**config.mk**
```make
export PLATFORM = asap7
export DESIGN_NAME = fp_addsub_seq
export DESIGN_NICKNAME = d
export VERILOG_FILES = /design/src/rtl/fp_addsub_seq.sv
export SDC_FILE = /design/constraint.sdc
export NUM_CORES = 1
export LEC_CHECK = 0
export BUFFER_PORTS_ARGS = -buffer_cell BUFx2_ASAP7_75t_R
export CAP_MARGIN = 20
export CORE_AREA = 2.5 2.5 24.3 24.5
export CORNER = TC
export DETAILED_ROUTE_END_ITERATION = 8
export DIE_AREA = 0 0 26.8 27
export PLACE_DENSITY = 0.79
export SLEW_MARGIN = 20
export SYNTH_ARGS = -nofsm -noshare
export SYNTH_HDL_FRONTEND = slang
export SYNTH_SLANG_ARGS = --single-unit
```
**constraint.sdc**
```tcl
# times in ps, capacitances in fF
create_clock -name clk -period 710 [get_ports clk]
set_input_delay 106.5 -clock clk [delete_from_list [all_inputs] [get_ports clk]]
set_output_delay 106.5 -clock clk [all_outputs]
set_load 10 [all_outputs]
```
**src/rtl/fp_addsub_seq.sv**
```systemverilog
// Multi-cycle floating-point adder/subtractor with generic exponent/fraction widths.
// Flow: IDLE -> CAPT -> (ALIGN) -> ADD -> (NORM) -> PACK -> IDLE.
// Rounding is truncation; subnormal inputs are flushed to zero.
module fp_addsub_seq #(
   parameter int unsigned EXP_W = 8,
   parameter int unsigned MAN_W = 23
) (
   input  logic                 clk,
   input  logic                 reset_n,
   input  logic                 start,
   input  logic                 op_sub,
   input  logic [EXP_W+MAN_W:0] A,
   input  logic [EXP_W+MAN_W:0] B,
   output logic                 busy,
   output logic                 Done,
   output logic [EXP_W+MAN_W:0] Result,
   output logic                 ovf_flag,
   output logic                 unf_flag
);

   localparam int unsigned W  = 1 + EXP_W + MAN_W;
   localparam int unsigned MW = MAN_W + 1;   // mantissa with hidden bit
   localparam int unsigned SW = MAN_W + 2;   // sum with carry bit

   localparam logic [2:0] S_IDLE  = 3'd0;
   localparam logic [2:0] S_CAPT  = 3'd1;
   localparam logic [2:0] S_ALIGN = 3'd2;
   localparam logic [2:0] S_ADD   = 3'd3;
   localparam logic [2:0] S_NORM  = 3'd4;
   localparam logic [2:0] S_PACK  = 3'd5;

   localparam logic [EXP_W-1:0] EXP_ONES = '1;
   localparam logic [W-1:0]     QNAN     = {1'b0, EXP_ONES, 1'b1, {(MAN_W-1){1'b0}}};

   // state and datapath registers
   logic [2:0]       r_state;
   logic [W-1:0]     r_a, r_b;
   logic             r_sx, r_sub, r_skip;
   logic [EXP_W-1:0] r_ex, r_ey, r_exp;
   logic [MW-1:0]    r_mx, r_my;
   logic [SW-1:0]    r_sum;
   logic [W-1:0]     r_res;
   logic             r_povf, r_punf;

   // next-state values
   logic [2:0]       w_state_nxt;
   logic [W-1:0]     w_a_nxt, w_b_nxt;
   logic             w_sx_nxt, w_sub_nxt, w_skip_nxt;
   logic [EXP_W-1:0] w_ex_nxt, w_ey_nxt, w_exp_nxt;
   logic [MW-1:0]    w_mx_nxt, w_my_nxt;
   logic [SW-1:0]    w_sum_nxt;
   logic [W-1:0]     w_res_nxt;
   logic             w_povf_nxt, w_punf_nxt;
   logic             w_busy_nxt, w_done_nxt, w_ovf_nxt, w_unf_nxt;
   logic [W-1:0]     w_result_nxt;

   // unpack/order helpers and arithmetic
   logic             w_a_ge;
   logic [W-1:0]     w_x, w_y;
   logic [EXP_W-1:0] w_ex, w_ey, w_diff;
   logic             w_bypass;
   logic [SW-1:0]    w_sum, w_shl;
   logic [EXP_W-1:0] w_ey_inc, w_exp_inc, w_exp_dec;

   // magnitude ordering: X is the larger operand, A wins a tie
   assign w_a_ge   = r_a[W-2:0] >= r_b[W-2:0];
   assign w_x      = w_a_ge ? r_a : r_b;
   assign w_y      = w_a_ge ? r_b : r_a;
   assign w_ex     = w_x[W-2:MAN_W];
   assign w_ey     = w_y[W-2:MAN_W];
   assign w_diff   = w_ex - w_ey;
   assign w_bypass = 32'(w_diff) > 32'(MAN_W + 1);

   // one-cycle mantissa sum; ordering keeps the difference non-negative
   assign w_sum     = r_sub ? (SW'(r_mx) - SW'(r_my)) : (SW'(r_mx) + SW'(r_my));
   assign w_shl     = r_sum << 1;
   assign w_ey_inc  = r_ey + EXP_W'(1);
   assign w_exp_inc = r_exp + EXP_W'(1);
   assign w_exp_dec = r_exp - EXP_W'(1);

   // next-state and datapath update
   always_comb begin
      w_state_nxt  = r_state;
      w_a_nxt      = r_a;
      w_b_nxt      = r_b;
      w_sx_nxt     = r_sx;
      w_sub_nxt    = r_sub;
      w_skip_nxt   = r_skip;
      w_ex_nxt     = r_ex;
      w_ey_nxt     = r_ey;
      w_exp_nxt    = r_exp;
      w_mx_nxt     = r_mx;
      w_my_nxt     = r_my;
      w_sum_nxt    = r_sum;
      w_res_nxt    = r_res;
      w_povf_nxt   = r_povf;
      w_punf_nxt   = r_punf;
      w_busy_nxt   = busy;
      w_done_nxt   = 1'b0;
      w_ovf_nxt    = ovf_flag;
      w_unf_nxt    = unf_flag;
      w_result_nxt = Result;

      case (r_state)
         S_IDLE: begin
            if (start) begin
               w_a_nxt     = A;
               w_b_nxt     = {B[W-1] ^ op_sub, B[W-2:0]};
               w_busy_nxt  = 1'b1;
               w_ovf_nxt   = 1'b0;
               w_unf_nxt   = 1'b0;
               w_povf_nxt  = 1'b0;
               w_punf_nxt  = 1'b0;
               w_state_nxt = S_CAPT;
            end
         end

         S_CAPT: begin
            w_sx_nxt   = w_x[W-1];
            w_sub_nxt  = w_x[W-1] ^ w_y[W-1];
            w_ex_nxt   = w_ex;
            w_ey_nxt   = w_ey;
            w_mx_nxt   = (w_ex == '0) ? '0 : {1'b1, w_x[MAN_W-1:0]};
            w_my_nxt   = (w_ey == '0) ? '0 : {1'b1, w_y[MAN_W-1:0]};
            w_skip_nxt = 1'b1;
            // specials and bypass still pass through ADD so every op takes at least 3 cycles
            if (w_ex == EXP_ONES) begin
               if ((w_x[MAN_W-1:0] != '0) || ((w_ey == EXP_ONES) && (w_x[W-1] != w_y[W-1])))
                  w_res_nxt = QNAN;
               else
                  w_res_nxt = {w_x[W-1], EXP_ONES, {MAN_W{1'b0}}};
               w_state_nxt = S_ADD;
            end else if (w_bypass) begin
               w_res_nxt   = w_x;
               w_state_nxt = S_ADD;
            end else begin
               w_skip_nxt  = 1'b0;
               w_state_nxt = (w_ex == w_ey) ? S_ADD : S_ALIGN;
            end
         end

         S_ALIGN: begin
            w_my_nxt = r_my >> 1;
            w_ey_nxt = w_ey_inc;
            if (w_ey_inc == r_ex)
               w_state_nxt = S_ADD;
         end

         S_ADD: begin
            if (r_skip) begin
               w_state_nxt = S_PACK;
            end else if (w_sum == '0) begin
               w_res_nxt   = '0;
               w_state_nxt = S_PACK;
            end else if (w_sum[SW-1] || !w_sum[MAN_W]) begin
               w_sum_nxt   = w_sum;
               w_exp_nxt   = r_ex;
               w_state_nxt = S_NORM;
            end else begin
               w_res_nxt   = {r_sx, r_ex, w_sum[MAN_W-1:0]};
               w_state_nxt = S_PACK;
            end
         end

         S_NORM: begin
            if (r_sum[SW-1]) begin
               if (w_exp_inc == EXP_ONES) begin
                  w_res_nxt  = {r_sx, EXP_ONES, {MAN_W{1'b0}}};
                  w_povf_nxt = 1'b1;
               end else begin
                  w_res_nxt  = {r_sx, w_exp_inc, r_sum[MAN_W:1]};
               end
               w_state_nxt = S_PACK;
            end else if (r_exp <= EXP_W'(1)) begin
               w_res_nxt   = '0;
               w_punf_nxt  = 1'b1;
               w_state_nxt = S_PACK;
            end else begin
               w_sum_nxt = w_shl;
               w_exp_nxt = w_exp_dec;
               if (w_shl[MAN_W]) begin
                  w_res_nxt   = {r_sx, w_exp_dec, w_shl[MAN_W-1:0]};
                  w_state_nxt = S_PACK;
               end
            end
         end

         S_PACK: begin
            w_result_nxt = r_res;
            w_ovf_nxt    = r_povf;
            w_unf_nxt    = r_punf;
            w_done_nxt   = 1'b1;
            w_busy_nxt   = 1'b0;
            w_state_nxt  = S_IDLE;
         end

         default: w_state_nxt = S_IDLE;
      endcase
   end

   // register all state; reset aborts any operation in flight
   always_ff @(posedge clk or negedge reset_n) begin
      if (!reset_n) begin
         r_state  <= S_IDLE;
         r_a      <= '0;
         r_b      <= '0;
         r_sx     <= 1'b0;
         r_sub    <= 1'b0;
         r_skip   <= 1'b0;
         r_ex     <= '0;
         r_ey     <= '0;
         r_exp    <= '0;
         r_mx     <= '0;
         r_my     <= '0;
         r_sum    <= '0;
         r_res    <= '0;
         r_povf   <= 1'b0;
         r_punf   <= 1'b0;
         busy     <= 1'b0;
         Done     <= 1'b0;
         Result   <= '0;
         ovf_flag <= 1'b0;
         unf_flag <= 1'b0;
      end else begin
         r_state  <= w_state_nxt;
         r_a      <= w_a_nxt;
         r_b      <= w_b_nxt;
         r_sx     <= w_sx_nxt;
         r_sub    <= w_sub_nxt;
         r_skip   <= w_skip_nxt;
         r_ex     <= w_ex_nxt;
         r_ey     <= w_ey_nxt;
         r_exp    <= w_exp_nxt;
         r_mx     <= w_mx_nxt;
         r_my     <= w_my_nxt;
         r_sum    <= w_sum_nxt;
         r_res    <= w_res_nxt;
         r_povf   <= w_povf_nxt;
         r_punf   <= w_punf_nxt;
         busy     <= w_busy_nxt;
         Done     <= w_done_nxt;
         Result   <= w_result_nxt;
         ovf_flag <= w_ovf_nxt;
         unf_flag <= w_unf_nxt;
      end
   end

endmodule

```
==> results.py, run 1 <==
metrics = {
    "status": {
        "outcome": "finished, final reports clean",
    },
    "floorplan": {
        "fp.dieW_um": 26.8,
        "dieArea_sq_um": 724,
        "initial_core_util": 0.567,
        "core-area_sq_um": 470,
        "chipHeight_um": 27,
        "row_count": 80,
        "pin_count": 104,
    },
    "placed_design": {
        "numPortBuffers": 103,
        "gp_congestion": 0.585,
        "dpl.hpwl_um": 4640,
    },
    "sta": {
        "setup_violations": 0,
        "slew_headroom": 0.313,
        "min_period_over_period": 0.977,
        "skew_ps": 8.51,
        "finalSetupTns_ps": 0,
        "drv_slew": 0,
        "timing.fmax_mhz": 1440,
        "hold_violations": 0,
        "fin_crit_ps": 694,
        "tightest_slew_ps": 220,
    },
    "clocking": {
        "root_buffer": "BUFx8",
        "clk_latency_ps": 88,
        "cts_tree": "done",
        "holdBufCountCts": 0,
        "numCtsBuffers": 15,
        "clockBufferDepth": 3,
        "ctsHtreeMaxLevel": 1,
        "clkSinkCount": 237,
        "path_clk_slew_ps": 16,
    },
    "route": {
        "vias_per_cell": 8.42,
        "first_pass_iters": 4,
        "drcViolationCount": 0,
        "post_drt_wl_per_cell_um": 2.54,
        "num_vias": 20165,
        "drt_iter0_drc": 619,
        "ant_nets": 0,
        "routed_wl_um": 6090,
    },
    "yosys": {
        "syn_inst": 1965,
        "yosysTopAreaCell": "DFFASRHQNx1",
        "synth_top_area_frac": 0.337,
        "synth.area.top_cells": "DFFASRHQNx1 34%, NAND2x1 5.6%, OA21x2 5.4%",
        "postSynthAreaPerCell_sq_um": 0.136,
        "synthFlopType": "DFFASRHQNx1",
        "ys_types": 48,
        "synth_seq_area_share": 0.337,
        "ys_async_sr_fraction": 1.00,
        "synth_seq_cells": 237,
        "synth-warning-count": 1,
        "synth_area_sq_um": 267,
    },
    "grt": {
        "grt_max_degree": 95,
        "grtUsageTotal": 0.0956,
        "grt.overflow.total": 0,
        "grt_pass1_wl_um": 9320,
        "grt_pass1_vias": 17291,
    },
    "layout": {
        "antenna_cells": 0,
        "area_growth_pct": 8.33,
        "post-route-util": 0.614,
        "drive_above_1_share": 0.333,
        "layout.nets": 2294,
    },
    "setup_path": {
        "end_kind": "register",
        "path_max_fanout": 20,
        "required_ps": 774,
        "cp-start-kind": "register",
        "worst_ep_arrival_time_ps": 757,
        "path_class": "reg2reg",
    },
    "flow_run": {
        "maxCapViolCount": 0,
    },
    "hold_path": {
        "hp-class": "in2async",
    },
}
through the flow:
step / cells / area [sq um] / setup slack [ps] / hold slack (ps)
final: 2394 / 289 / 16.5 / 21.9
after floorplan: 2201 / 277 / 10.6 / 55.1
after global placement: 2365 / 282 / 15.6 / 57.3
after CTS: 2391 / 288 / 1.11 / 26.4
after detailed placement: 2365 / 282 / 4.33 / 58.1
after global routing: 2394 / 289 / -0.220 / 19.6
synthesized netlist by cell type (7+ instances only):
cell type,instances
DFFASRHQNx1,237
NAND2x1,170
INVx1,166
OA21x2,140
AO21x1,139
BUFx2,129
AOI21x1,92
OA211x2,87
AND3x1,85
AND2x2,82
XNOR2x2,82
NOR2x1,63
OR3x1,62
OR2x2,41
AO221x1,40
AND4x1,33
OA222x2,29
OA22x2,26
AND5x1,23
AO32x1,21
MAJx2,21
OAI21x1,20
OR4x1,19
AO22x1,18
OAI22x1,16
AOI211x1,14
BUFx3,14
XOR2x2,12
NAND3x1,10
BUFx6f,9
OR5x1,9
AOI22x1,7
OA221x2,7
placed cells by master (no fill, tap or decap), types with 16 or more instances in the layout:
cell,Yosys,layout
BUFx2,129,108
DFFASRHQNx1,237,237
OA21x2,140,140
AO221x1,40,40
AO22x1,18,18
AND5x1,23,23
NAND2x1,170,170
AO32x1,21,21
MAJx2,21,21
OAI21x1,20,20
BUFx3,14,45
OR4x1,19,19
OA222x2,29,29
OAI22x1,16,16
INVx1,166,163
OR3x1,62,61
OA22x2,26,26
AND4x1,33,33
TIEHIx1,1,237
AND3x1,85,85
AO21x1,139,139
XNOR2x2,82,82
AOI21x1,92,92
AND2x2,82,82
NOR2x1,63,63
OR2x2,41,41
OA211x2,87,87
state kept, by name, indices dropped and copies added (netlist names), 3 cells and up:
signal and cells:
r_mx 24, r_ex 8, r_b 32, r_state 3, r_res 32, r_exp 8
r_sum 25, Result 32, r_ey 8, r_a 32, r_my 24
area by class of cell:
| cell class | count | area (sq um) |
|---|---|---|
| multi-input cells | 1407 | 157 |
| flip-flops and latches | 237 | 89.8 |
| repair buffers | 161 | 13.8 |
| well taps | 160 | 4.67 |
| clock inverters | 4 | 0.656 |
| inverters | 166 | 7.30 |
| clock buffers | 22 | 5.02 |
| tie cells | 237 | 10.4 |
| fillers | 2423 | 181 |
critical path, cell delays in order (launching register included):
cell and delay (ps):
DFFASRHQNx1 81, XNOR2x2 54, AND4x1 36, OA211x2 45
OA211x2 47, OR3x1 39, BUFx3 28, OA21x2 53
NAND3x1 27, OA211x2 37, AND5x1 43, OR4x1 30
AO31x2 50, NOR2x1 30, BUFx6f 35, AOI21x1 17
per-layer routing:
layer | vias up | part of all wire | wire, um | global-route usage
M7 | - | 0 | 0 | 0
M6 | 0 | 0.00033 | 2 | 0
M5 | 6 | 0.020 | 121 | 0.0140
M4 | 104 | 0.15 | 921 | 0.0287
M3 | 1513 | 0.48 | 2900 | 0.190
M2 | 11178 | 0.35 | 2150 | 0.232
M1 | 7364 | - | - | -
path summary, 6_finish.rpt:
| path | startpoint | to | slack [ps] | cells past startpoint |
|---|---|---|---|---|
| setup / recovery | r_b[27]$_DFFE_PN0P_ | r_res[14]$_DFFE_PN0P_ | 16 | 15 |
| hold / removal | reset_n | Done$_DFF_PN0_ | 22 | 1 |
| setup reg to reg | r_b[27]$_DFFE_PN0P_ | r_res[14]$_DFFE_PN0P_ | 16 | 15 |
| hold reg to reg | r_sum[0]$_DFFE_PN0P_ | r_sum[0]$_DFFE_PN0P_ | 58 | 1 |
| max in group asynchronous | reset_n | r_mx[14]$_DFFE_PN0P_ | 508 | 4 |
| min in group clk | A[31] | r_a[31]$_DFFE_PN0P_ | 38 | 2 |
repair_timing:
item	CTS	global route
resized for setup	0	7
setup endpoints to repair	0	31
setup buffers	0	0
cells by family (layout without fill, tap and decap cells):
logic type,after synthesis,count (layout),synth area share
compound gates,680,680,0.306
simple gates,607,607,0.213
buf+inv,320,353,0.0734
flops,237,237,0.337
xor+xnor,98,98,0.0592
fa+ha+maj,22,22,0.0111
other cells,1,237,0.000164
Power of run 1 is left out: the tool's default activity adds up to more than one toggle a clock period on the data nets, which glitch-free logic cannot reach.
==> inputs of run 2 (changes only) <==
--- a/config.mk
+++ b/config.mk
@@ -7,11 +7,11 @@
 export LEC_CHECK = 0
 export BUFFER_PORTS_ARGS = -buffer_cell BUFx2_ASAP7_75t_R
 export CAP_MARGIN = 20
-export CORE_AREA = 2.5 2.5 24.3 24.5
+export CORE_AREA = 2.5 2.5 27 27.2
 export CORNER = TC
 export DETAILED_ROUTE_END_ITERATION = 8
-export DIE_AREA = 0 0 26.8 27
-export PLACE_DENSITY = 0.79
+export DIE_AREA = 0 0 29.5 29.7
+export PLACE_DENSITY = 0.66
 export SLEW_MARGIN = 20
 export SYNTH_ARGS = -nofsm -noshare
 export SYNTH_HDL_FRONTEND = slang
==> run 2 against run 1 <==
Die area is 21% higher. Wire length is 4.4% higher. Final cell count increased by 1.6%. Non-clock buffer count is 16 higher. Clock skew increased by 1.7 ps. Utilization is 12 points lower. Register-to-register slack better by 6 ps. Global-route usage shrank 1.2 points. Critical path type unchanged.
==> results.py, run 2 (same netlist as run 1, synthesis figures left out) <==
metrics = {
    "setup_path": {
        "required_ps": 773,
        "cp-start-kind": "register",
        "end_kind": "register",
        "max_stage_delay_ps": 80,
        "cp_top_family": "compound AO/OA/AOI/OAI gates",
        "rr_worst_depth": 15,
        "path_max_fanout": 32,
        "cp_num_buf_inv": 2,
        "critPathSlowestCell": "DFFASRHQNx1",
        "path_depth": 15,
        "path_class": "reg2reg",
        "path_cells": "XNOR2x2 > AND4x1 > OA211x2 > OA211x2 > OR3x1 > OAI21x1 > BUFx3 > NAND2x1 > OA211x2 > OA211x2 > OR4x1 > AO31x2 > BUFx3 > OA21x2 > AOI21x1",
        "path_common_cell": "OA211x2",
        "worst_ep_arrival_time_ps": 751,
    },
    "placed_design": {
        "gp_congestion": 0.580,
        "dpl.hpwl_um": 4880,
        "place_ws_ps": 20.2,
        "numPortBuffers": 103,
        "dp.cells": 2399,
    },
    "floorplan": {
        "initial_core_util": 0.448,
        "fp.dieW_um": 29.5,
        "row_count": 90,
        "core-area_sq_um": 594,
        "pin_count": 104,
        "chipHeight_um": 29.7,
        "dieArea_sq_um": 876,
    },
    "sta": {
        "hold_violations": 0,
        "fin_crit_ps": 688,
        "finalSetupTns_ps": 0,
        "setup_ws_ps": 22.0,
        "timing.fmax_mhz": 1450,
        "rsz0062_at_grt": "no",
        "min_period_over_period": 0.969,
        "drv_slew": 0,
        "slew_headroom": 0.329,
        "tightest_slew_ps": 215,
        "skew_ps": 10.2,
        "setup_violations": 0,
    },
    "route": {
        "vias_per_cell": 8.31,
        "drt_iter0_drc": 637,
        "num_vias": 20198,
        "ant_nets": 0,
        "routed_wl_um": 6360,
        "post_drt_wl_per_cell_um": 2.61,
        "drcViolationCount": 0,
        "first_pass_iters": 5,
    },
    "layout": {
        "antenna_cells": 0,
        "area_growth_pct": 9.58,
        "mostFrequentLayoutCells": "237 x DFFASRHQNx1, 237 x TIEHIx1, 170 x NAND2x1",
        "post-route-util": 0.491,
        "layout.nets": 2311,
        "instances_no_fill": 2432,
        "drive_above_1_share": 0.338,
    },
    "clocking": {
        "ctsHtreeMaxLevel": 1,
        "clk_latency_ps": 89,
        "cts_tree": "done",
        "clockBufferDepth": 3,
        "root_buffer": "BUFx8",
        "numCtsBuffers": 16,
        "clkSinkCount": 237,
        "path_clk_slew_ps": 17,
    },
    "grt": {
        "grtUsageTotal": 0.0836,
        "grt_max_degree": 104,
        "grt.overflow.total": 0,
        "grt_pass1_vias": 17494,
        "grt_pass1_wl_um": 9680,
    },
    "status": {
        "outcome": "finished, final reports clean",
    },
    "flow_run": {
        "maxCapViolCount": 0,
    },
    "hold_path": {
        "hp-class": "in2async",
    },
}
-- run 2: cell types whose count changed in the layout (fill, tap and decap cells not counted), moves of 2 or more --
| cell | delta |
|---|---|
| INVx6 | +3 |
| INVx4 | +2 |
| BUFx2 | -6 |
| BUFx3 | +16 |
| BUFx6f | +3 |
-- run 2: repair_timing --
item,in CTS,in global routing
hold buffers,0,0
gates resized for setup,0,1
setup buffers,0,4
endpoints found under the setup margin,0,48
-- run 2: final timing paths --
path                                            from                     end  slack, ps
worst min register to register  r_sum[0]$_DFFE_PN0P_    r_sum[0]$_DFFE_PN0P_         58
max in group asynchronous                    reset_n      r_b[0]$_DFFE_PN0P_        494
worst max-delay path             r_a[26]$_DFFE_PN0P_   r_res[12]$_DFFE_PN0P_         22
worst max register to register   r_a[26]$_DFFE_PN0P_   r_res[12]$_DFFE_PN0P_         22
min in group clk                                B[8]      r_b[8]$_DFFE_PN0P_         37
worst min-delay path                         reset_n  Result[30]$_DFFE_PN0P_         16
-- run 2: area by class of cell --
cell class | instances | area [sq um]
Clock buffer | 17 | 5.02
Clock inverter | 11 | 2.13
Fill cell | 3083 | 302
Inverter | 166 | 7.29
Multi-Input combinational cell | 1407 | 157
Sequential cell | 237 | 89.8
Tap cell | 180 | 5.25
Tie cell | 237 | 10.4
Timing Repair Buffer | 177 | 15.1
-- run 2: layer usage --
metal / GRT usage / vias up / share of wire / wire (um)
M7: 0 / - / 0 / 0
M6: 0 / 0 / 0 / 0
M5: 0.0113 / 0 / 0.017 / 106
M4: 0.0234 / 86 / 0.12 / 782
M3: 0.163 / 1248 / 0.47 / 3010
M2: 0.209 / 11468 / 0.39 / 2460
M1: - / 7396 / - / -
-- run 2: per-stage QoR --
stage / hold slack (ps) / area [sq um]
after floorplan: 55.1 / 277
after global placement: 57.4 / 284
after detailed placement: 58.3 / 284
after CTS: 32.6 / 291
after global routing: 13.8 / 292
final: 15.8 / 292
Power of run 2 is left out for the same reason.
